The PDK used here is ASAP7 with modified .lib files: the timing, capacitance and power values were changed, while the .lef, .gds and wire RC files are unchanged. All results below are for the modified .lib, and differ from what the original PDK gives.

File: config.mk
export PLATFORM = asap7
export DESIGN_NAME = crossbar_seq
export DESIGN_NICKNAME = d
export VERILOG_FILES = /design/src/rtl/crossbar_seq.sv
export SDC_FILE = /design/constraint.sdc
export NUM_CORES = 1
export LEC_CHECK = 0
export BUFFER_PORTS_ARGS = -buffer_cell BUFx2_ASAP7_75t_R
export CAP_MARGIN = 30
export CORE_ASPECT_RATIO = 0.9
export CORE_MARGIN = 0.75
export CORE_UTILIZATION = 55
export CORNER = WC
export DETAILED_ROUTE_END_ITERATION = 8
export GPL_TIMING_DRIVEN = 0
export PLACE_DENSITY = 0.94
export SETUP_SLACK_MARGIN = 10.0
export SLEW_MARGIN = 20
export SYNTH_ARGS = -nofsm -noshare
export SYNTH_HDL_FRONTEND = slang
export SYNTH_SLANG_ARGS = --single-unit
export WC_NLDM_LIB_FILES = /design/modified/asap7sc7p5t_AO_RVT_SS_nldm_211120.lib /design/modified/asap7sc7p5t_INVBUF_RVT_SS_nldm_220122.lib /design/modified/asap7sc7p5t_OA_RVT_SS_nldm_211120.lib /design/modified/asap7sc7p5t_SIMPLE_RVT_SS_nldm_211120.lib /design/modified/asap7sc7p5t_SEQ_RVT_SS_nldm_220123.lib
File: constraint.sdc
# times in ps, capacitances in fF
create_clock -name clk -period 240 [get_ports clk]
set_input_delay 36 -clock clk [delete_from_list [all_inputs] [get_ports clk]]
set_output_delay 36 -clock clk [all_outputs]
set_load 0.5 [all_outputs]
File: src/rtl/crossbar_seq.sv
// crossbar_seq: command sequencer in front of the 8x8 ReRAM crossbar MAC array.
// Turns WRITE_ROW / MAC commands into timed, registered line pulses and returns
// the captured column result over a valid/ready response channel.
//
// Handshakes: a transfer happens on a rising clk edge where valid && ready are
// both high; valid holds its payload stable until that edge, and ready never
// depends combinationally on valid.
//
// Optional feature macro: CROSSBAR_FORM_TRACK_EN (per-row forming tracking;
// the first write to a row uses a FORM_CYC forming pulse with xb_form high).
module crossbar_seq #(
    parameter int unsigned PULSE_CYC = 4,
    parameter int unsigned FORM_CYC  = 16,
    parameter int unsigned READ_LAT  = 2,
    parameter int unsigned GAP_CYC   = 1
) (
    input  logic       clk,
    input  logic       rst_n,
    input  logic       cmd_valid,
    output logic       cmd_ready,
    input  logic       cmd_op,
    input  logic [2:0] cmd_row,
    input  logic [7:0] cmd_data,
    output logic       rsp_valid,
    input  logic       rsp_ready,
    output logic [7:0] rsp_data,
    output logic       busy,
    output logic [7:0] xb_bitline,
    output logic [7:0] xb_wordline,
    output logic [7:0] xb_selectline,
    output logic       xb_wenable,
    output logic       xb_form,
    output logic       xb_mac,
    input  logic [7:0] xb_out,
    output logic [1:0] dbg_state
);

    typedef enum logic [1:0] {
        IDLE  = 2'd0,
        WRITE = 2'd1,
        READ  = 2'd2,
        GAP   = 2'd3
    } state_t;

    localparam logic [7:0] PULSE_LD = 8'(PULSE_CYC - 1);
    localparam logic [7:0] FORM_LD  = 8'(FORM_CYC - 1);
    localparam logic [7:0] READ_LD  = 8'(READ_LAT - 1);
    localparam logic [7:0] GAP_LD   = 8'(GAP_CYC - 1);

    state_t     state_q, state_d;
    logic [7:0] cnt_q, cnt_d;
    logic [7:0] bitline_q, bitline_d;
    logic [7:0] wordline_q, wordline_d;
    logic [7:0] selectline_q, selectline_d;
    logic       wen_q, wen_d;
    logic       mac_q, mac_d;
    logic       form_q, form_d;
    logic       rsp_valid_q, rsp_valid_d;
    logic [7:0] rsp_data_q, rsp_data_d;
    logic       form_now;

`ifdef CROSSBAR_FORM_TRACK_EN
    logic [7:0] formed_q, formed_d;
`endif

    // A new command only enters when idle and no result is waiting to be read.
    assign cmd_ready = (state_q == IDLE) && !rsp_valid_q;

    // Next-state, line and response logic; every target defaults to hold.
    always_comb begin
        state_d      = state_q;
        cnt_d        = cnt_q;
        bitline_d    = bitline_q;
        wordline_d   = wordline_q;
        selectline_d = selectline_q;
        wen_d        = wen_q;
        mac_d        = mac_q;
        form_d       = form_q;
        rsp_valid_d  = rsp_valid_q;
        rsp_data_d   = rsp_data_q;
        form_now     = 1'b0;
`ifdef CROSSBAR_FORM_TRACK_EN
        formed_d     = formed_q;
        form_now     = !formed_q[cmd_row];
`endif

        if (rsp_valid_q && rsp_ready) begin
            rsp_valid_d = 1'b0;
        end

        case (state_q)
            IDLE: begin
                if (cmd_valid && cmd_ready) begin
                    if (!cmd_op) begin
                        // SET where data is 1, RESET where data is 0, in one pulse.
                        bitline_d    = cmd_data;
                        selectline_d = ~cmd_data;
                        wordline_d   = 8'd1 << cmd_row;
                        wen_d        = 1'b1;
                        form_d       = form_now;
                        cnt_d        = form_now ? FORM_LD : PULSE_LD;
                        state_d      = WRITE;
                    end else begin
                        bitline_d    = 8'h00;
                        selectline_d = 8'h00;
                        wordline_d   = cmd_data;
                        mac_d        = 1'b1;
                        cnt_d        = READ_LD;
                        state_d      = READ;
                    end
                end
            end
            WRITE: begin
                if (cnt_q == 8'd0) begin
`ifdef CROSSBAR_FORM_TRACK_EN
                    // The row counts as formed only once its pulse has finished.
                    if (form_q) begin
                        formed_d = formed_q | wordline_q;
                    end
`endif
                    bitline_d    = 8'h00;
                    wordline_d   = 8'h00;
                    selectline_d = 8'h00;
                    wen_d        = 1'b0;
                    form_d       = 1'b0;
                    cnt_d        = GAP_LD;
                    state_d      = GAP;
                end else begin
                    cnt_d = cnt_q - 8'd1;
                end
            end
            READ: begin
                if (cnt_q == 8'd0) begin
                    rsp_data_d   = xb_out;
                    rsp_valid_d  = 1'b1;
                    bitline_d    = 8'h00;
                    wordline_d   = 8'h00;
                    selectline_d = 8'h00;
                    mac_d        = 1'b0;
                    cnt_d        = GAP_LD;
                    state_d      = GAP;
                end else begin
                    cnt_d = cnt_q - 8'd1;
                end
            end
            GAP: begin
                if (cnt_q == 8'd0) begin
                    state_d = IDLE;
                end else begin
                    cnt_d = cnt_q - 8'd1;
                end
            end
            default: state_d = IDLE;
        endcase
    end

    // State, counter, line and response registers; reset clears every line at once.
    always_ff @(posedge clk or negedge rst_n) begin
        if (!rst_n) begin
            state_q      <= IDLE;
            cnt_q        <= 8'd0;
            bitline_q    <= 8'h00;
            wordline_q   <= 8'h00;
            selectline_q <= 8'h00;
            wen_q        <= 1'b0;
            mac_q        <= 1'b0;
            form_q       <= 1'b0;
            rsp_valid_q  <= 1'b0;
            rsp_data_q   <= 8'h00;
        end else begin
            state_q      <= state_d;
            cnt_q        <= cnt_d;
            bitline_q    <= bitline_d;
            wordline_q   <= wordline_d;
            selectline_q <= selectline_d;
            wen_q        <= wen_d;
            mac_q        <= mac_d;
            form_q       <= form_d;
            rsp_valid_q  <= rsp_valid_d;
            rsp_data_q   <= rsp_data_d;
        end
    end

`ifdef CROSSBAR_FORM_TRACK_EN
    // Per-row formed flags; a reset during forming leaves the row unformed.
    always_ff @(posedge clk or negedge rst_n) begin
        if (!rst_n) begin
            formed_q <= 8'h00;
        end else begin
            formed_q <= formed_d;
        end
    end
    assign xb_form = form_q;
`else
    assign xb_form = 1'b0;
`endif

    assign xb_bitline    = bitline_q;
    assign xb_wordline   = wordline_q;
    assign xb_selectline = selectline_q;
    assign xb_wenable    = wen_q;
    assign xb_mac        = mac_q;
    assign rsp_valid     = rsp_valid_q;
    assign rsp_data      = rsp_data_q;
    assign busy          = (state_q != IDLE);
    assign dbg_state     = state_q;

endmodule

File: asap7_excerpts/config.mk
# From asap7/config.mk (excerpt)
# A value set with ?= is a default, which the design's own settings replace.
export DONT_USE_CELLS          = *x1p*_ASAP7* *xp*_ASAP7*
export DONT_USE_CELLS          += SDF* ICG*
export IO_PLACER_H             ?= M4
export IO_PLACER_V             ?= M5
export MIN_ROUTING_LAYER       ?= M2
export MIN_CLK_ROUTING_LAYER   ?= M4
export MAX_ROUTING_LAYER       ?= M7
File: asap7_excerpts/tech.lef
# From asap7/lef/asap7_tech_1x_201209.lef (excerpt)
LAYER M2
  TYPE ROUTING ;
  DIRECTION HORIZONTAL ;
  WIDTH 0.018 ;
  PITCH 0.045 0.036 ;
END M2
LAYER M3
  TYPE ROUTING ;
  DIRECTION VERTICAL ;
  PITCH 0.036 ;
  WIDTH 0.018 ;
END M3
LAYER M4
  TYPE ROUTING ;
  DIRECTION HORIZONTAL ;
  PITCH 0.048 ;
  WIDTH 0.024 ;
END M4
LAYER M5
  TYPE ROUTING ;
  DIRECTION VERTICAL ;
  PITCH 0.048 ;
  WIDTH 0.024 ;
END M5
LAYER M6
  TYPE ROUTING ;
  DIRECTION HORIZONTAL ;
  PITCH 0.064 ;
  WIDTH 0.032 ;
END M6
LAYER M7
  TYPE ROUTING ;
  DIRECTION VERTICAL ;
  PITCH 0.064 ;
  WIDTH 0.032 ;
  TYPE ROUTING ;
  DIRECTION VERTICAL ;
END M7
# From asap7/lef/asap7sc7p5t_28_R_1x_220121a.lef (excerpt)
SITE asap7sc7p5t
  CLASS CORE ;
  SIZE 0.054 BY 0.270 ;
END asap7sc7p5t
File: asap7_excerpts/setRC.tcl
# From asap7/setRC.tcl (excerpt)
# Resistance in kohm and capacitance in fF, per um of wire. Final timing uses extracted values instead.
set_layer_rc -layer M2 -resistance 4.62311E-02 -capacitance 1.84542E-01
set_layer_rc -layer M3 -resistance 3.63251E-02 -capacitance 1.53955E-01
set_layer_rc -layer M4 -resistance 2.03083E-02 -capacitance 1.89434E-01
set_layer_rc -layer M5 -resistance 1.93005E-02 -capacitance 1.71593E-01
set_layer_rc -layer M6 -resistance 1.18619E-02 -capacitance 1.76146E-01
set_layer_rc -layer M7 -resistance 1.25311E-02 -capacitance 1.47030E-01
set_wire_rc -signal -resistance 3.23151E-02 -capacitance 1.73323E-01
set_wire_rc -clock -resistance 5.13971E-02 -capacitance 1.44549E-01
File: asap7_excerpts/modified/cells.lib
/* Modified .lib (not the original ASAP7 values) */
/* An excerpt, not the whole library; the values are the modified ones that the flow read. Cells:
   for some kinds of gate, the type with the most instances after synthesis (run 1). It also covers
   part of the worst setup path after synthesis (run 1). Some of that path's arcs have their delay
   table, with only the index points near the path's slews and loads. Where several tables fit an
   arc's edges, the slowest sets its delay; tables that set no delay on this path are left out. The
   other tables are samples, cut to their first index points. Units and nominal conditions, the same
   in each file, are given once. Everything else is left out. */
/* /design/modified/asap7sc7p5t_AO_RVT_SS_nldm_211120.lib (modified) */
library (asap7sc7p5t_AO_RVT_SS_nldm_211120) {
  delay_model : table_lookup;
  capacitive_load_unit (1,ff);
  leakage_power_unit : "1pW";
  time_unit : "1ps";
  voltage_unit : "1V";
  nom_voltage : 0.63;
  lu_table_template (delay_template_7x7_x1) {
    variable_1 : input_net_transition;
    variable_2 : total_output_net_capacitance;
  }
  cell (AO21x1_ASAP7_75t_R) {
    area : 0.08748;
    leakage_power () {
      value : 2106.15;
    }
    pin (Y) {
      direction : output;
      function : "(A1 * A2) + (B)";
      max_capacitance : 46.08;
    }
    pin (A1) {
      direction : input;
      capacitance : 0.349864;
    }
    pin (A2) {
      direction : input;
      capacitance : 0.359211;
    }
    pin (B) {
      direction : input;
      capacitance : 0.359816;
    }
  }
  cell (AOI21x1_ASAP7_75t_R) {
    area : 0.11664;
    pin (Y) {
      direction : output;
      function : "(!A1 * !B) + (!A2 * !B)";
      max_capacitance : 23.04;
      timing () {
        related_pin : "B";
        timing_sense : negative_unate;
        timing_type : combinational;
        when : "(A1 * !A2)";
        cell_rise (delay_template_7x7_x1) {
          index_1 ("5, 10, 20");
          index_2 ("0.36, 0.72");
          values ( \
            "8.14611, 9.69344", \
            "8.98182, 10.5507", \
            "10.9225, 12.4667" \
          );
        }
      }
    }
    pin (A1) {
      direction : input;
      capacitance : 0.700026;
    }
    pin (A2) {
      direction : input;
      capacitance : 0.602039;
    }
    pin (B) {
      direction : input;
      capacitance : 0.725118;
    }
  }
}
/* /design/modified/asap7sc7p5t_INVBUF_RVT_SS_nldm_220122.lib (modified) */
library (asap7sc7p5t_INVBUF_RVT_SS_nldm_211120) {
  lu_table_template (delay_template_7x7_x1) {
    variable_1 : input_net_transition;
    variable_2 : total_output_net_capacitance;
  }
  power_lut_template (power_template_7x7_x1) {
    variable_1 : input_transition_time;
    variable_2 : total_output_net_capacitance;
  }
  cell (BUFx2_ASAP7_75t_R) {
    area : 0.0729;
    leakage_power () {
      value : 3847.24;
    }
    pin (Y) {
      direction : output;
      function : "A";
      max_capacitance : 92.16;
    }
    pin (A) {
      direction : input;
      capacitance : 0.36468;
    }
  }
  cell (BUFx6f_ASAP7_75t_R) {
    area : 0.1458;
    pin (Y) {
      direction : output;
      function : "A";
      max_capacitance : 184.32;
      timing () {
        related_pin : "A";
        timing_sense : positive_unate;
        timing_type : combinational;
        cell_rise (delay_template_7x7_x1) {
          index_1 ("20, 40");
          index_2 ("2.88, 5.76");
          values ( \
            "16.9587, 19.4002", \
            "21.2415, 23.6675" \
          );
        }
      }
    }
    pin (A) {
      direction : input;
      capacitance : 0.805853;
    }
  }
  cell (INVx1_ASAP7_75t_R) {
    area : 0.04374;
    leakage_power () {
      value : 742.516;
    }
    pin (Y) {
      direction : output;
      function : "!A";
      max_capacitance : 46.08;
      internal_power () {
        related_pin : "A";
        rise_power (power_template_7x7_x1) {
          index_1 ("5, 10, 20");
          index_2 ("0.72, 1.44, 2.88");
          values ( \
            "0.0767027, 0.0778868, 0.0787286", \
            "0.0745101, 0.0761978, 0.0771901", \
            "0.0719977, 0.0731646, 0.074408" \
          );
        }
      }
    }
    pin (A) {
      direction : input;
      capacitance : 0.4688;
    }
  }
  cell (INVx3_ASAP7_75t_R) {
    area : 0.0729;
    pin (Y) {
      direction : output;
      function : "!A";
      max_capacitance : 92.16;
      timing () {
        related_pin : "A";
        timing_sense : negative_unate;
        timing_type : combinational;
        cell_fall (delay_template_7x7_x1) {
          index_1 ("5, 10, 20");
          index_2 ("1.44, 2.88");
          values ( \
            "6.15911, 8.38016", \
            "7.89019, 10.03", \
            "10.4354, 13.3798" \
          );
        }
      }
    }
    pin (A) {
      direction : input;
      capacitance : 1.33016;
    }
  }
}
/* /design/modified/asap7sc7p5t_OA_RVT_SS_nldm_211120.lib (modified) */
library (asap7sc7p5t_OA_RVT_SS_nldm_211120) {
  lu_table_template (delay_template_7x7_x1) {
    variable_1 : input_net_transition;
    variable_2 : total_output_net_capacitance;
  }
  cell (OA211x2_ASAP7_75t_R) {
    area : 0.11664;
    pin (Y) {
      direction : output;
      function : "(A1 * B * C) + (A2 * B * C)";
      max_capacitance : 92.16;
      timing () {
        related_pin : "B";
        timing_sense : positive_unate;
        timing_type : combinational;
        when : "(A1 * A2 * C)";
        cell_fall (delay_template_7x7_x1) {
          index_1 ("10, 20");
          index_2 ("1.44, 2.88, 5.76");
          values ( \
            "40.7767, 45.4457, 52.7823", \
            "43.1786, 47.8456, 55.1709" \
          );
        }
      }
    }
    pin (A1) {
      direction : input;
      capacitance : 0.411791;
    }
    pin (A2) {
      direction : input;
      capacitance : 0.438077;
    }
    pin (B) {
      direction : input;
      capacitance : 0.332097;
    }
    pin (C) {
      direction : input;
      capacitance : 0.341392;
    }
  }
  cell (OA21x2_ASAP7_75t_R) {
    area : 0.10206;
    leakage_power () {
      value : 4392.4;
    }
    pin (Y) {
      direction : output;
      function : "(A1 * B) + (A2 * B)";
      max_capacitance : 92.16;
    }
    pin (A1) {
      direction : input;
      capacitance : 0.466835;
    }
    pin (A2) {
      direction : input;
      capacitance : 0.494061;
    }
    pin (B) {
      direction : input;
      capacitance : 0.483763;
    }
  }
}
/* /design/modified/asap7sc7p5t_SIMPLE_RVT_SS_nldm_211120.lib (modified) */
library (asap7sc7p5t_SIMPLE_RVT_SS_nldm_211120) {
  lu_table_template (delay_template_7x7_x1) {
    variable_1 : input_net_transition;
    variable_2 : total_output_net_capacitance;
  }
  power_lut_template (power_template_7x7_x1) {
    variable_1 : input_transition_time;
    variable_2 : total_output_net_capacitance;
  }
  cell (AND2x4_ASAP7_75t_R) {
    area : 0.1458;
    pin (Y) {
      direction : output;
      function : "(A * B)";
      max_capacitance : 184.32;
      timing () {
        related_pin : "A";
        timing_sense : positive_unate;
        timing_type : combinational;
        cell_rise (delay_template_7x7_x1) {
          index_1 ("10, 20");
          index_2 ("2.88, 5.76");
          values ( \
            "17.2844, 20.654", \
            "18.8427, 22.2102" \
          );
        }
      }
    }
    pin (A) {
      direction : input;
      capacitance : 0.819419;
    }
    pin (B) {
      direction : input;
      capacitance : 0.786791;
    }
  }
  cell (AND4x1_ASAP7_75t_R) {
    area : 0.10206;
    leakage_power () {
      value : 2296.44;
    }
    pin (Y) {
      direction : output;
      function : "(A * B * C * D)";
      max_capacitance : 46.08;
      internal_power () {
        related_pin : "D";
        rise_power (power_template_7x7_x1) {
          index_1 ("5, 10");
          index_2 ("0.72, 1.44");
          values ( \
            "0.0999534, 0.10272", \
            "0.0976988, 0.100204" \
          );
        }
      }
    }
    pin (A) {
      direction : input;
      capacitance : 0.475632;
    }
    pin (B) {
      direction : input;
      capacitance : 0.439409;
    }
    pin (C) {
      direction : input;
      capacitance : 0.436286;
    }
    pin (D) {
      direction : input;
      capacitance : 0.452774;
    }
  }
  cell (NAND3x1_ASAP7_75t_R) {
    area : 0.16038;
    leakage_power () {
      value : 1253.08;
    }
    pin (Y) {
      direction : output;
      function : "(!A) + (!B) + (!C)";
      max_capacitance : 46.08;
      timing () {
        related_pin : "A";
        timing_sense : negative_unate;
        timing_type : combinational;
        cell_rise (delay_template_7x7_x1) {
          index_1 ("5, 10");
          index_2 ("0.72, 1.44");
          values ( \
            "8.48774, 11.5134", \
            "9.36029, 12.3343" \
          );
        }
      }
    }
    pin (A) {
      direction : input;
      capacitance : 0.807551;
    }
    pin (B) {
      direction : input;
      capacitance : 0.784644;
    }
    pin (C) {
      direction : input;
      capacitance : 0.749918;
    }
  }
  cell (NOR2x1_ASAP7_75t_R) {
    area : 0.08748;
    leakage_power () {
      value : 2380.45;
    }
    pin (Y) {
      direction : output;
      function : "(!A * !B)";
      max_capacitance : 46.08;
      timing () {
        related_pin : "A";
        timing_sense : negative_unate;
        timing_type : combinational;
        cell_rise (delay_template_7x7_x1) {
          index_1 ("5, 10, 20");
          index_2 ("0.72, 1.44, 2.88");
          values ( \
            "8.36682, 11.1569, 16.6761", \
            "9.34608, 12.1568, 17.6987", \
            "11.0413, 13.8731, 19.4487" \
          );
        }
      }
    }
    pin (A) {
      direction : input;
      capacitance : 0.742762;
    }
    pin (B) {
      direction : input;
      capacitance : 0.754967;
    }
  }
  cell (OR2x2_ASAP7_75t_R) {
    area : 0.08748;
    leakage_power () {
      value : 1893.61;
    }
    pin (Y) {
      direction : output;
      function : "(A) + (B)";
      max_capacitance : 92.16;
    }
    pin (A) {
      direction : input;
      capacitance : 0.364236;
    }
    pin (B) {
      direction : input;
      capacitance : 0.374852;
    }
  }
  cell (OR5x1_ASAP7_75t_R) {
    area : 0.11664;
    pin (Y) {
      direction : output;
      function : "(A) + (B) + (C) + (D) + (E)";
      max_capacitance : 46.08;
      timing () {
        related_pin : "E";
        timing_sense : positive_unate;
        timing_type : combinational;
        cell_fall (delay_template_7x7_x1) {
          index_1 ("5, 10");
          index_2 ("0.72, 1.44, 2.88");
          values ( \
            "42.3835, 46.6381, 53.3546", \
            "43.0812, 47.3375, 54.0569" \
          );
        }
      }
    }
    pin (A) {
      direction : input;
      capacitance : 0.371955;
    }
    pin (B) {
      direction : input;
      capacitance : 0.334749;
    }
    pin (C) {
      direction : input;
      capacitance : 0.333559;
    }
    pin (D) {
      direction : input;
      capacitance : 0.334545;
    }
    pin (E) {
      direction : input;
      capacitance : 0.363186;
    }
  }
  cell (TIEHIx1_ASAP7_75t_R) {
    area : 0.04374;
    leakage_power () {
      value : 1.53479;
    }
    pin (H) {
      direction : output;
      function : "1";
    }
  }
}
/* /design/modified/asap7sc7p5t_SEQ_RVT_SS_nldm_220123.lib (modified) */
library (asap7sc7p5t_SEQ_RVT_SS_nldm_220123) {
  lu_table_template (delay_template_7x7) {
    variable_1 : input_net_transition;
    variable_2 : total_output_net_capacitance;
  }
  power_lut_template (passive_power_template_7x1) {
    variable_1 : input_transition_time;
  }
  cell (DFFASRHQNx1_ASAP7_75t_R) {
    area : 0.37908;
    leakage_power () {
      value : 5806.37;
    }
    pin (QN) {
      direction : output;
      function : "IQN";
      max_capacitance : 46.08;
      timing () {
        related_pin : "CLK";
        timing_sense : non_unate;
        timing_type : rising_edge;
        cell_rise (delay_template_7x7) {
          index_1 ("5, 10, 20");
          index_2 ("0.72, 1.44, 2.88");
          values ( \
            "50.5254, 55.9731, 65.0063", \
            "51.7596, 57.2171, 66.2477", \
            "54.2508, 59.7135, 68.7454" \
          );
        }
      }
    }
    pin (CLK) {
      direction : input;
      capacitance : 0.303787;
      internal_power () {
        when : "(!D * !RESETN * !SETN * !QN)";
        rise_power (passive_power_template_7x1) {
          index_1 ("5, 10, 20");
          values ( \
            "0.235617, 0.233873, 0.231109" \
          );
        }
      }
    }
    pin (D) {
      direction : input;
      capacitance : 0.369468;
    }
    pin (RESETN) {
      direction : input;
      capacitance : 0.492817;
    }
    pin (SETN) {
      direction : input;
      capacitance : 0.718487;
    }
    ff (IQN,IQNN) {
      clear : "!SETN";
      clocked_on : "CLK";
      next_state : "!D";
      preset : "!RESETN";
    }
  }
}
Results with the modified .lib:
==> After elaboration in Yosys (flattened, before gate mapping) <==
Index checks and enable logic that the tools add are counted.
{ "totals": {"inputBits": 24, "out_inout_bits": 40, "regBits": 45, "mem_bits_rw": 0, "rom_bits": 0, "elab_cells": 70, "latchBits": 0, "memories": 0} }
{ "op_classes": {"div": 0, "n_shift": 1, "n_bitwise": 1, "n_mux": 30, "n_eq_ne": 11, "n_addsub": 1, "n_reduce_logical": 17, "n_lt_le_gt_ge": 0, "multipliers": 0} }
{ "op_table": {"columns": ["operator", "count"], "rows": [
  ["$mux W8", 10],
  ["$pmux W8 S2", 3],
  ["$pmux W8 S3", 1],
  ["$ne A2 B2 Y1 const B", 6],
  ["$mux W2", 5],
  ["$logic_not A8 Y1", 1],
  ["$mux W1", 8],
  ["$not A8 Y8", 1],
  ["$reduce_and A4 Y1", 2],
  ["$reduce_bool A2 Y1", 4],
  ["$shl A1 B3 Y8 const A", 1],
  ["$sub A8 B1 Y8 const B", 1],
  ["$pmux W2 S3", 1],
  ["$reduce_and A3 Y1", 2],
  ["$eq A2 B2 Y1 const B", 2],
  ["$ne A2 B1 Y1 const B", 2],
  ["$pmux W1 S2", 2],
  ["$reduce_and A2 Y1", 2],
  ["$logic_and A1 B1 Y1", 3],
  ["$eq A2 B1 Y1 const B", 1],
  ["$logic_not A2 Y1", 1],
  ["$reduce_or A2 Y1", 1],
  ["$logic_not A1 Y1", 1]
]} }

==> Logic depth before layout (Yosys ltp) <==
Gate-level depths: netlist (run 1).
{ "logic_depth": {"ltp_word": 5, "depth_mapped": 8, "depth_no_buf": 5} }

==> Worst setup path after synthesis (run 1) <==
No wires, ideal clock.
{ "synth_timing": {"path_kind": "register -> register", "from": "reg state_q[1], in the netlist dbg_state[1]", "to": "reg wordline_q[6], in the netlist xb_wordline[6]", "slack_ps": 14.3, "setup_ps": 22.5, "synth_period_minus_slack_ps": 225.7, "t_arrival_ps": 203.3, "path_stages_with_launch": 8, "path_cell_list": "DFFASRHQNx1 -> BUFx6f -> AND2x4 -> INVx3 -> BUFx12f -> OR5x1 -> OA211x2 -> AOI21x1"} }
{ "synth_between": {"elab_chain_cells": 5, "elab_cells_between_ends": 11, "cone_classes": "4 x eq/ne; 1 x mux; 6 x reduce/logical"} }
{ "synth_lines": {"columns": ["item", "line_no", "source"], "rows": [
  ["start: declaration", "50", "state_t state_q, state_d;"],
  ["start signal: assignment", "171", "state_q <= state_d;"],
  ["$logic_not A2 Y1", "67, 91", null],
  ["$logic_and A1 B1 Y1", "67", "assign cmd_ready = (state_q == IDLE) && !rsp_valid_q;"],
  ["$logic_and A1 B1 Y1", "93", "if (cmd_valid && cmd_ready) begin"],
  ["$ne A2 B1 Y1 (no line)", null, null],
  ["$reduce_and A3 Y1 (no line)", null, null],
  ["end signal: assignment", "174", "wordline_q <= wordline_d;"],
  ["end: declaration", "53", "logic [7:0] wordline_q, wordline_d;"]
]} }
Several ways; a longest one is shown, not always the timed one.
A chain may end at the register's enable or synchronous reset.

==> Worst setup path in the final report (run 1) <==
{ "layout_timing": {"from": "reg state_q[0], in the netlist dbg_state[0]", "to": "reg cnt_q[5]"} }
{ "layout_between": {"elab_chain_cells": 5, "elab_cells_between_ends": 11, "cone_classes": "5 x eq/ne; 1 x mux; 5 x reduce/logical"} }
{ "layout_lines": {"columns": ["item", "line_no", "source"], "rows": [
  ["$logic_not A2 Y1", "67, 91", null],
  ["$logic_and A1 B1 Y1", "67", null],
  ["$logic_and A1 B1 Y1", "93", null],
  ["$ne A2 B1 Y1 (no line)", null, null],
  ["$reduce_and A2 Y1 (no line)", null, null],
  ["end signal: assignment", "172", "cnt_q <= cnt_d;"],
  ["end: declaration", "51", "logic [7:0] cnt_q, cnt_d;"]
]} }
Several ways; a longest one is shown, not always the timed one.

==> The excerpt's cells in the synthesized netlist (run 1) <==
{ "synth_cell_usage": {"columns": ["lib_cell", "count", "area_um2"], "rows": [
  ["INVx1", 57, 2.493],
  ["DFFASRHQNx1", 45, 17.059],
  ["BUFx2", 24, 1.750],
  ["AO21x1", 22, 1.925],
  ["AND4x1", 20, 2.041],
  ["OA21x2", 16, 1.633],
  ["OR2x2", 9, 0.787],
  ["BUFx6f", 5, 0.729],
  ["AOI21x1", 4, 0.467],
  ["NAND3x1", 2, 0.321],
  ["OA211x2", 2, 0.233],
  ["NOR2x1", 2, 0.175],
  ["AND2x4", 1, 0.146],
  ["OR5x1", 1, 0.117],
  ["INVx3", 1, 0.073],
  ["TIEHIx1", 1, 0.044],
  ["types not in the excerpt (17)", 62, 6.619],
  ["total", 274, 36.610]
]} }

==> Slew, load and delay along the worst setup path after synthesis (run 1) <==
No wires, ideal clock.
{ "synth_launch": {"path_kind": "register -> register", "launch_clk_at_ps": 0.0} }
{ "synth_arcs": {"columns": ["lib_cell", "pins", "edges", "input_slew_ps", "fanout", "output_load_fF", "cell_delay_ps"], "rows": [
  ["DFFASRHQNx1", "CLK -> QN", "rise -> rise", 0.0, 1, 0.81, 49.9],
  ["BUFx6f", "A -> Y", "rise -> rise", 21.0, 8, 4.62, 18.6],
  ["AND2x4", "A -> Y", "rise -> rise", 11.3, 6, 3.59, 18.3],
  ["INVx3", "A -> Y", "rise -> fall", 12.3, 3, 2.78, 10.6],
  ["BUFx12f", "A -> Y", "fall -> fall", 11.5, 10, 3.59, 16.1],
  ["OR5x1", "E -> Y", "fall -> fall", 7.0, 1, 0.33, 40.3],
  ["OA211x2", "B -> Y", "fall -> fall", 13.1, 1, 0.72, 39.2],
  ["AOI21x1", "B -> Y", "fall -> rise", 15.6, 1, 0.37, 10.1]
]} }
{ "synth_capture": {"t_arrival_ps": 203.3, "t_required_ps": 217.5, "slack_ps": 14.3} }

Results with the modified .lib:
==> results of run 1 <==
[metal layers]
metal | part of all wire, % | vias up | global-route usage, %
M1 | - | 1102 | -
M2 | 34 | 1504 | 23.68
M3 | 47 | 240 | 19.80
M4 | 14 | 51 | 3.496
M5 | 4.9 | 0 | 3.657
M6 | 0 | 0 | 0
M7 | 0 | - | 0
[placed cells by master (no fill, tap or decap), drive strengths merged]
master,instances
AO221,4
OR5,1
AND4,22
AOI22,1
OR2,9
AO21,22
NAND2,2
AOI21,4
NAND3,2
AND3,5
TIELO,1
OA211,2
DFFASRHQN,45
AND5,3
NOR2,4
OA21,16
AO22,1
OR4,2
AND2,7
OAI22,2
INV,59
BUF,120
OR3,9
OAI21,4
TIEHI,45
AO32,9
[sequential cells by signal (all words and copies together), names as in the netlist]
signal,count
rsp_valid,1
rsp_data,8
xb_selectline,8
xb_bitline,8
xb_wenable,1
dbg_state,2
xb_mac,1
xb_wordline,8
cnt_q,8
[where the power goes]
part           internal (uW)  switching [uW]  leakage (uW)
Combinational            275             197         0.739
Clock                   34.7            41.0        0.0238
Sequential               288            24.9         0.139
Total                    597             263         0.901
[cell type report]
| type | instances | area (sq um) |
|---|---|---|
| tie | 46 | 2.012 |
| tap | 56 | 1.633 |
| fill | 316 | 17.45 |
| clock buffer | 7 | 0.7144 |
| timing repair buffer | 74 | 6.313 |
| buffer | 39 | 3.587 |
| multi-input combinational | 131 | 13.49 |
| clock inverter | 1 | 0.05832 |
| sequential | 45 | 17.06 |
| inverter | 58 | 2.595 |
[final timing paths]
path / startpoint / end
min in group asynchronous: rst_n / xb_bitline[3]
setup reg to reg: dbg_state[0] / cnt_q[5]
setup / recovery: dbg_state[0] / cnt_q[5]
hold / removal: rsp_ready / rsp_valid
max in group asynchronous: rst_n / cnt_q[4]
hold reg to reg: xb_wordline[6] / xb_wordline[6]
[cells in the mapped netlist, drive strengths merged]
library cell and n:
AND5 3, OR2 9, OR4 2, OAI21 4, TIEHI 1, BUF 39
TIELO 1, NAND2 2, AO32 9, AND4 22, DFFASRHQN 45, OR3 9
OR5 1, NOR2 3, INV 58, AO221 4, AO21 22, OA21 16
AOI21 4, AND3 5, OA211 2, AO22 1, AOI22 1, OAI22 2
NAND3 2, AND2 7
[kinds of logic after synthesis]
family | synth area share, %
buffers and inverters | 16.65
AOI/OAI and AO/OA | 18.92
and+or+nand+nor | 17.60
DFF | 46.59
other | 0.2389
[what timing repair did]
item	in CTS	in global routing
hold buffers	1	0
setup buffers	8	3
pin swaps	6	5
gates resized for setup	4	4
endpoints found under the hold margin	1	0
setup endpoints to repair	35	26
cloned	0	1
[worst max-delay path, stage by stage (launching register included)]
cell	delay [ps]
DFFASRHQNx1_ASAP7_75t_R	61
BUFx6f_ASAP7_75t_R	21
AND2x4_ASAP7_75t_R	19
INVx5_ASAP7_75t_R	10
BUFx12f_ASAP7_75t_R	14
BUFx12f_ASAP7_75t_R	13
OA211x2_ASAP7_75t_R	28
AND3x1_ASAP7_75t_R	20
OA21x2_ASAP7_75t_R	21
[metrics by stage]
stage	power, uW	setup slack [ps]	hold slack [ps]
final	861.2	11.93	6.150
after global routing	900.9	4.326	2.768
after CTS	848.9	10.08	6.286
after detailed placement	740.5	-4.608	45.89
after global placement	730.0	-3.308	45.42
after floorplan	632.9	14.26	17.07
==> flow_metrics.py, run 1 <==
metrics = {
    "sta": {
        "timing.slew.headroom_pct": 55.52,
        "setup-violations-final": 0,
        "fmax_mhz": 4385,
        "finalCriticalPeriod_ps": 228.1,
        "totalNegativeSetupSlack_ps": 0,
        "final_min_period_over_clock_period_pct": 95.03,
        "hold_violation_count_in_the_final_report": 0,
        "drv_slew": 0,
        "grt_setup_unrepaired": "yes",
        "finClkSkew_ps": 4.801,
        "tightest_slew_ps": 142.3,
    },
    "worst_setup_path": {
        "critPathRequiredTime_ps": 267,
        "reg2regPathDepth": 8,
        "ff2ff_setup_slack_ps": 12,
        "worst-path-max-fanout": 8,
        "setup.worst_path.end_class": "flop",
        "critPathArrivalTime_ps": 255,
        "timing.critical_path.from_type": "flop",
        "setup.worst_path.class": "reg -> reg",
    },
    "clock_tree": {
        "cts.sinks": 45,
        "path_clk_slew_ps": 32,
        "clk_latency_ps": 46,
        "tritoncts_clock_tree": "built",
        "cts_inserted_buffers": 5,
        "cts_buffer_depth": 2,
        "clockRootBuffer": "BUFx2_ASAP7_75t_R",
        "cts.htree.levels": 2,
    },
    "global_route": {
        "first_pass_grt_wire_length_microns": 1235,
        "globalRouteOverflowTotal": 0,
        "first_global_vias": 2734,
        "grt_max_degree": 46,
        "grt_use_total_pct": 10.29,
    },
    "finish": {
        "area.growth.synth_to_final_pct": 29.63,
        "finalNonFillerCells": 457,
        "antenna_cells": 0,
        "fin_nets": 424,
        "utilization_pct": 73.11,
        "stdcell_area_sq_um": 47.46,
        "post_route_cells_drive_above_1_share_pct": 40.15,
    },
    "synth": {
        "ys_seq_elements": 45,
        "cell_area_synth_sq_um": 36.61,
        "yosysWarnings": 1,
        "postSynthCellCount": 274,
        "synth.distinct_cells": 33,
        "cell_types_with_the_largest_area_share_after_synthesis": "DFFASRHQNx1_ASAP7_75t_R, INVx1_ASAP7_75t_R, AND4x1_ASAP7_75t_R",
        "yosys.area.top_type_share_pct": 46.59,
        "synth-seq-area-share_pct": 46.59,
        "syn_area_per_cell_sq_um": 0.1336,
        "synthDominantAreaCellType": "DFFASRHQNx1_ASAP7_75t_R",
    },
    "route": {
        "first_pass_iters": 4,
        "drt_first_iter_violations": 62,
        "m3WireLength_microns": 350,
        "final_antenna_net_count": 0,
        "routed-wl-m4_microns": 101,
        "detail_route.wirelength.m2_microns": 249,
        "post_drt_wl_per_cell_microns": 1.613,
        "drt_wl_total_microns": 737,
        "detail_route.drc_violations": 0,
        "num_vias": 2897,
        "viasPerCell": 6.339,
    },
    "power": {
        "vdd.ir_drop.worst_v": 0.005868,
        "power.leakage_uw": 0.9014,
        "powerDensity_nw_per_um2": 18150,
    },
    "worst_hold_path": {
        "hp-class": "in -> reg",
        "hold_path_depth": 3,
    },
    "floorplanning": {
        "fp.dieArea_sq_um": 93.32,
        "placement_rows": 28,
        "design.portCount": 64,
        "design.core.area_sq_um": 64.91,
        "dieHeight_microns": 9.240,
        "initial_utilization_pct": 56.40,
        "die_w_microns": 10.10,
    },
    "place": {
        "port_buffers": 62,
        "post-dp-hpwl_microns": 548,
        "postPlaceCellArea_sq_um": 44.69,
        "placed_cells_incl_taps": 436,
        "gp_congestion": 0.5482,
    },
    "outcome": {
        "run_status": "complete, no violations",
    },
    "flow_run": {
        "drv.max_cap_violation_count": 0,
    },
}
Note: power is estimated with default switching activity, not from simulation.
==> inputs of run 2 (changes only) <==
- CORE_UTILIZATION: 55 -> 44
- PLACE_DENSITY: 0.94 -> 0.8
Results with the modified .lib:
==> run 2 against run 1 <==
  * Via count down 3.6%
  * Worst setup slack lost 9.1 ps
  * Sequential share of layout area grew 0.92 points
  * Combinational power fell by 4%
  * Utilization decreased by 15 points
  * Maximum frequency down 3.8%
  * Design area shrank 2.5%
  * Non-clock buffer count shrank 11
  * Sequential power is essentially flat
  * Clock power decreased by 24%
  * Critical path type unchanged
  * Critical endpoint is now xb_wordline[5]
==> flow_metrics.py, run 2 (synthesis gave the netlist of run 1 again) <==
metrics = {
    "power": {
        "power.switching_fraction_pct": 31.36,
        "seq_power_share_pct": 38.1,
        "powerDensity_nw_per_um2": 17850,
        "internal_portion_of_total_power_uw": 566.1,
        "switching_power_uw": 259.1,
        "vdd.ir_drop.worst_v": 0.004821,
        "clock_power_share_pct": 7.0,
        "combinationalPowerShare_pct": 54.9,
        "fin_total_pwr_uw": 826.0,
        "power.leakage_uw": 0.8276,
    },
    "worst_setup_path": {
        "worst-path-max-fanout": 7,
        "worst_r2r_startpoint": "dbg_state[0]",
        "critPathArrivalTime_ps": 263,
        "ff2ff_setup_slack_ps": 3,
        "setup.worst_path.end_class": "flop",
        "setup.worst_path.class": "reg -> reg",
        "reg2regPathDepth": 8,
        "timing.critical_path.from_type": "flop",
        "rr_endpoint": "xb_wordline[5]",
        "critPathRequiredTime_ps": 266,
    },
    "route": {
        "num_vias": 2794,
        "drt_first_iter_violations": 73,
        "detail_route.drc_violations": 0,
        "first_pass_iters": 4,
        "post_drt_wl_per_cell_microns": 1.651,
        "detail_route.wirelength.m2_microns": 264,
        "viasPerCell": 6.209,
        "final_antenna_net_count": 0,
        "routed-wl-m4_microns": 78,
        "drt_wl_total_microns": 743,
        "m3WireLength_microns": 364,
    },
    "floorplanning": {
        "dieHeight_microns": 10.15,
        "initial_utilization_pct": 45.76,
        "design.core.area_sq_um": 80.00,
        "fp.dieArea_sq_um": 112.9,
        "design.portCount": 64,
        "die_w_microns": 11.12,
        "placement_rows": 31,
    },
    "global_route": {
        "grt_max_degree": 46,
        "globalRouteOverflowTotal": 0,
        "first_pass_grt_wire_length_microns": 1207,
        "first_global_vias": 2674,
        "grt_use_total_pct": 8.289,
    },
    "place": {
        "port_buffers": 62,
        "gp_congestion": 0.5861,
        "placed_cells_incl_taps": 442,
        "post-dp-hpwl_microns": 560.9,
        "postPlaceCellArea_sq_um": 44.86,
    },
    "clock_tree": {
        "path_clk_slew_ps": 32,
        "cts_inserted_buffers": 5,
        "clk_latency_ps": 46,
        "cts.htree.levels": 2,
        "clockRootBuffer": "BUFx2_ASAP7_75t_R",
        "cts.sinks": 45,
        "cts_buffer_depth": 2,
        "tritoncts_clock_tree": "built",
    },
    "finish": {
        "stdcell_area_sq_um": 46.28,
        "mostFrequentLayoutCell": "BUFx2_ASAP7_75t_R",
        "antenna_cells": 0,
        "mostFrequentLayoutCells": "BUFx2_ASAP7_75t_R, INVx1_ASAP7_75t_R, DFFASRHQNx1_ASAP7_75t_R, TIEHIx1_ASAP7_75t_R, AO21x1_ASAP7_75t_R",
        "post_route_cells_drive_above_1_share_pct": 38.14,
        "area.growth.synth_to_final_pct": 26.41,
        "fin_nets": 412,
        "finalNonFillerCells": 450,
    },
    "outcome": {
        "run_status": "complete, no violations",
    },
    "sta": {
        "hold_violation_count_in_the_final_report": 0,
        "drv_slew": 0,
        "fmax_mhz": 4217,
        "grt_setup_unrepaired": "yes",
        "final_min_period_over_clock_period_pct": 98.81,
        "setup-violations-final": 0,
        "timing.slew.headroom_pct": 55.16,
        "tightest_slew_ps": 143.5,
        "finalCriticalPeriod_ps": 237.1,
        "totalNegativeSetupSlack_ps": 0,
        "finClkSkew_ps": 4.711,
        "finalHoldWorstSlack_ps": 7.997,
    },
    "worst_hold_path": {
        "holdCritStartpoint": "cmd_data[7]",
        "hold_path_depth": 3,
        "hp-class": "in -> reg",
        "whs_endpoint": "xb_wordline[7]",
    },
    "flow_run": {
        "drv.max_cap_violation_count": 0,
    },
}
-- run 2: stage by stage --
step,setup WS (ps),util [%]
floorplan,14.26,-
global placement,-2.718,56.08
detailed placement,-3.060,56.08
CTS,6.827,58.12
global route,-2.165,57.85
finish,2.857,57.85
-- run 2: what timing repair did --
| action | 4_1_cts | 5_1_grt |
|---|---|---|
| setup buffers | 7 | 1 |
| hold buffers | 1 | 0 |
| setup endpoints to repair | 33 | 37 |
| pin swaps | 6 | 17 |
| gates resized for setup | 3 | 11 |
| cloned | 0 | 2 |
| hold endpoints to repair | 1 | 0 |
-- run 2: per-layer routing --
metal	vias to the layer above	track usage [%]	part of all wire [%]
M1	1076	-	-
M7	-	0	0
M6	0	0	0
M4	52	2.898	10
M3	189	16.89	49
M2	1477	18.29	36
M5	0	2.368	4.8
-- run 2: final cells by class --
type,instances,area (sq um)
Timing Repair Buffer,73,6.094
Tie cell,46,2.012
Buffer,29,2.785
Multi-Input combinational cell,130,13.44
Tap cell,62,1.808
Fill cell,416,33.72
Sequential cell,45,17.06
Clock inverter,2,0.1312
Clock buffer,5,0.3645
Inverter,58,2.581
-- run 2: critical path: stages (launching register included) --
cell,delay (ps)
DFFASRHQNx1_ASAP7_75t_R,61
BUFx6f_ASAP7_75t_R,19
AND2x4_ASAP7_75t_R,19
INVx4_ASAP7_75t_R,11
BUFx6f_ASAP7_75t_R,14
AND4x2_ASAP7_75t_R,36
BUFx6f_ASAP7_75t_R,19
OR3x1_ASAP7_75t_R,13
OA21x2_ASAP7_75t_R,22
-- run 2: worst max-delay path by stage --
stage / start / end / depth (start not counted)
after floorplan: dbg_state[1] / xb_wordline[6] / 7
after global placement: cnt_q[5] / xb_bitline[6] / 6
after detailed placement: cnt_q[5] / xb_bitline[1] / 6
after CTS: dbg_state[0] / xb_wordline[5] / 8
after global routing: dbg_state[0] / xb_wordline[4] / 8
final: dbg_state[0] / xb_wordline[5] / 8
-- run 2: power groups by stage --
stage | logic, uW | registers (uW) | clock network, uW
after floorplan | 317 | 316 | 0
after global placement | 413 | 319 | 0
after detailed placement | 420 | 321 | 0
after CTS | 451 | 316 | 59.2
after global routing | 483 | 318 | 63.3
final | 454 | 315 | 57.7
==> inputs of run 3 (changes only) <==
- CORE_ASPECT_RATIO: 0.9 -> 1.1
- CTS_BUF_LIST: default -> BUFx8_ASAP7_75t_R
- SLEW_MARGIN: 20 -> default
Results with the modified .lib:
==> run 3 against run 2 <==
  * First-iteration DRC count rose by 15%
  * Combinational power rose by 2%
  * Final cell count rose by 4.0%
  * Critical path type unchanged
==> flow_metrics.py, run 3 (synthesis gave the netlist of run 1 again) <==
metrics = {
    "sta": {
        "final_critical_path_setup_slack_ps": 14.85,
        "finClkSkew_ps": 1.925,
        "finalHoldWorstSlack_ps": 1.462,
        "setup-violations-final": 0,
        "grt_setup_unrepaired": "yes",
        "drv_slew": 0,
        "fmax_mhz": 4441,
        "finalCriticalPeriod_ps": 225.2,
        "timing.slew.headroom_pct": 55.59,
        "tightest_slew_ps": 142.1,
        "final_min_period_over_clock_period_pct": 93.81,
        "hold_violation_count_in_the_final_report": 0,
    },
    "clock_tree": {
        "cts.htree.levels": 2,
        "clk_latency_ps": 41,
        "cts_inserted_buffers": 5,
        "cts_buffer_depth": 2,
        "cts.sinks": 45,
        "clockRootBuffer": "BUFx8_ASAP7_75t_R",
        "cts-hold-fix-buffers": 0,
        "tritoncts_clock_tree": "built",
        "path_clk_slew_ps": 14,
    },
    "floorplanning": {
        "placement_rows": 35,
        "design.core.area_sq_um": 81.65,
        "initial_utilization_pct": 44.84,
        "design.portCount": 64,
        "dieHeight_microns": 11.07,
        "fp.dieArea_sq_um": 112.9,
        "die_w_microns": 10.20,
    },
    "power": {
        "vdd.ir_drop.worst_v": 0.004520,
        "powerDensity_nw_per_um2": 18440,
        "fin_total_pwr_uw": 880.9,
        "power.leakage_uw": 0.9005,
    },
    "worst_setup_path": {
        "worstPathBufferInverterCount": 5,
        "worst_path_dominant_cell_family": "buffers and inverters",
        "worst_path_largest_cell_delay_ps": 57,
        "ordered_cell_list_for_the_critical_path": "BUFx6f, AND2x4, BUFx6f, BUFx6f, AOI21x1, BUFx6f, AO32x1, AO21x1, BUFx2",
        "critical-path-slowest-cell": "DFFASRHQNx1_ASAP7_75t_R",
        "critPathRequiredTime_ps": 261,
        "worst-path-max-fanout": 3,
        "setup.worst_path.class": "reg -> reg",
        "critical-path-top-cell-by-count": "BUFx6f_ASAP7_75t_R",
        "critPathArrivalTime_ps": 246,
        "timing.critical_path.from_type": "flop",
        "setup.worst_path.end_class": "flop",
    },
    "route": {
        "first_pass_iters": 3,
        "num_vias": 2830,
        "final_antenna_net_count": 0,
        "drt_first_iter_violations": 84,
        "detail_route.drc_violations": 0,
        "drt_wl_total_microns": 727,
        "post_drt_wl_per_cell_microns": 1.553,
        "viasPerCell": 6.047,
    },
    "worst_hold_path": {
        "hp-class": "in -> reg",
    },
    "finish": {
        "post_route_cells_drive_above_1_share_pct": 39.70,
        "mostFrequentLayoutCells": "BUFx2_ASAP7_75t_R, INVx1_ASAP7_75t_R, DFFASRHQNx1_ASAP7_75t_R, TIEHIx1_ASAP7_75t_R, AO21x1_ASAP7_75t_R",
        "mostFrequentLayoutCell": "BUFx2_ASAP7_75t_R",
        "antenna_cells": 0,
        "fin_nets": 421,
        "area.growth.synth_to_final_pct": 30.47,
    },
    "outcome": {
        "run_status": "complete, no violations",
    },
    "place": {
        "post-dp-hpwl_microns": 550.3,
        "port_buffers": 62,
        "gp_congestion": 0.5353,
        "pre_cts_ws_ps": -1.064,
    },
    "global_route": {
        "first_global_vias": 2613,
        "first_pass_grt_wire_length_microns": 1143,
        "grt_use_total_pct": 7.826,
        "grt_max_degree": 46,
        "globalRouteOverflowTotal": 0,
    },
    "flow_run": {
        "drv.max_cap_violation_count": 0,
    },
}
[run 3: worst paths after layout]
kind,slack (ps),end,from,depth (start not counted)
setup / recovery,15,cnt_q[1],dbg_state[0],9
hold / removal,1,rsp_valid,rsp_ready,2
setup reg to reg,15,cnt_q[1],dbg_state[0],9
hold reg to reg,51,xb_wordline[6],xb_wordline[6],1
max in group asynchronous,188,cnt_q[6],rst_n,1
min in group asynchronous,27,xb_bitline[1],rst_n,1
[run 3: power by group]
group	leakage [uW]	internal [uW]	switching [uW]
clock	0.0419	60.1	43.1
combinational	0.720	269	193
sequential	0.139	290	25.2
total	0.901	619	261
[run 3: worst register-to-register path: stages, from the launching register on]
cell                     delay (ps)
DFFASRHQNx1_ASAP7_75t_R          57
BUFx6f_ASAP7_75t_R               19
AND2x4_ASAP7_75t_R               17
BUFx6f_ASAP7_75t_R               16
BUFx6f_ASAP7_75t_R               15
AOI21x1_ASAP7_75t_R              16
BUFx6f_ASAP7_75t_R               17
AO32x1_ASAP7_75t_R               20
AO21x1_ASAP7_75t_R               13
BUFx2_ASAP7_75t_R                15
[run 3: timing repair]
item                                    CTS  global route
gates resized for setup                   1             2
setup buffers                             7             3
pin swaps                                 2             4
endpoints found under the setup margin   28            28
[run 3: metal layers]
layer / vias to the layer above / track usage [%] / wire [microns]
M7: - / 0 / 0
M6: 0 / 0 / 0
M5: 0 / 3.628 / 45
M4: 45 / 2.446 / 71
M3: 177 / 15.55 / 360
M2: 1513 / 16.89 / 250
M1: 1095 / - / -
[run 3: final cells by class]
class,count,area (sq um)
Tap cell,70,2.041
Clock buffer,6,1.050
Buffer,39,3.528
Inverter,58,2.581
Timing Repair Buffer,72,5.978
Multi-Input combinational cell,130,13.40
Clock inverter,2,0.1166
Sequential cell,45,17.06
Tie cell,46,2.012
Fill cell,437,33.88
[run 3: stage by stage]
step | area (sq um) | std cells | setup TNS (ps) | utilization (%)
after floorplan | 38.53 | 318 | 0 | -
final | 47.76 | 468 | 0 | 58.50
after global routing | 47.76 | 468 | 0 | 58.50
after detailed placement | 45.10 | 450 | -4.874 | 55.23
after global placement | 45.10 | 450 | -4.532 | 55.23
after CTS | 47.30 | 465 | 0 | 57.93
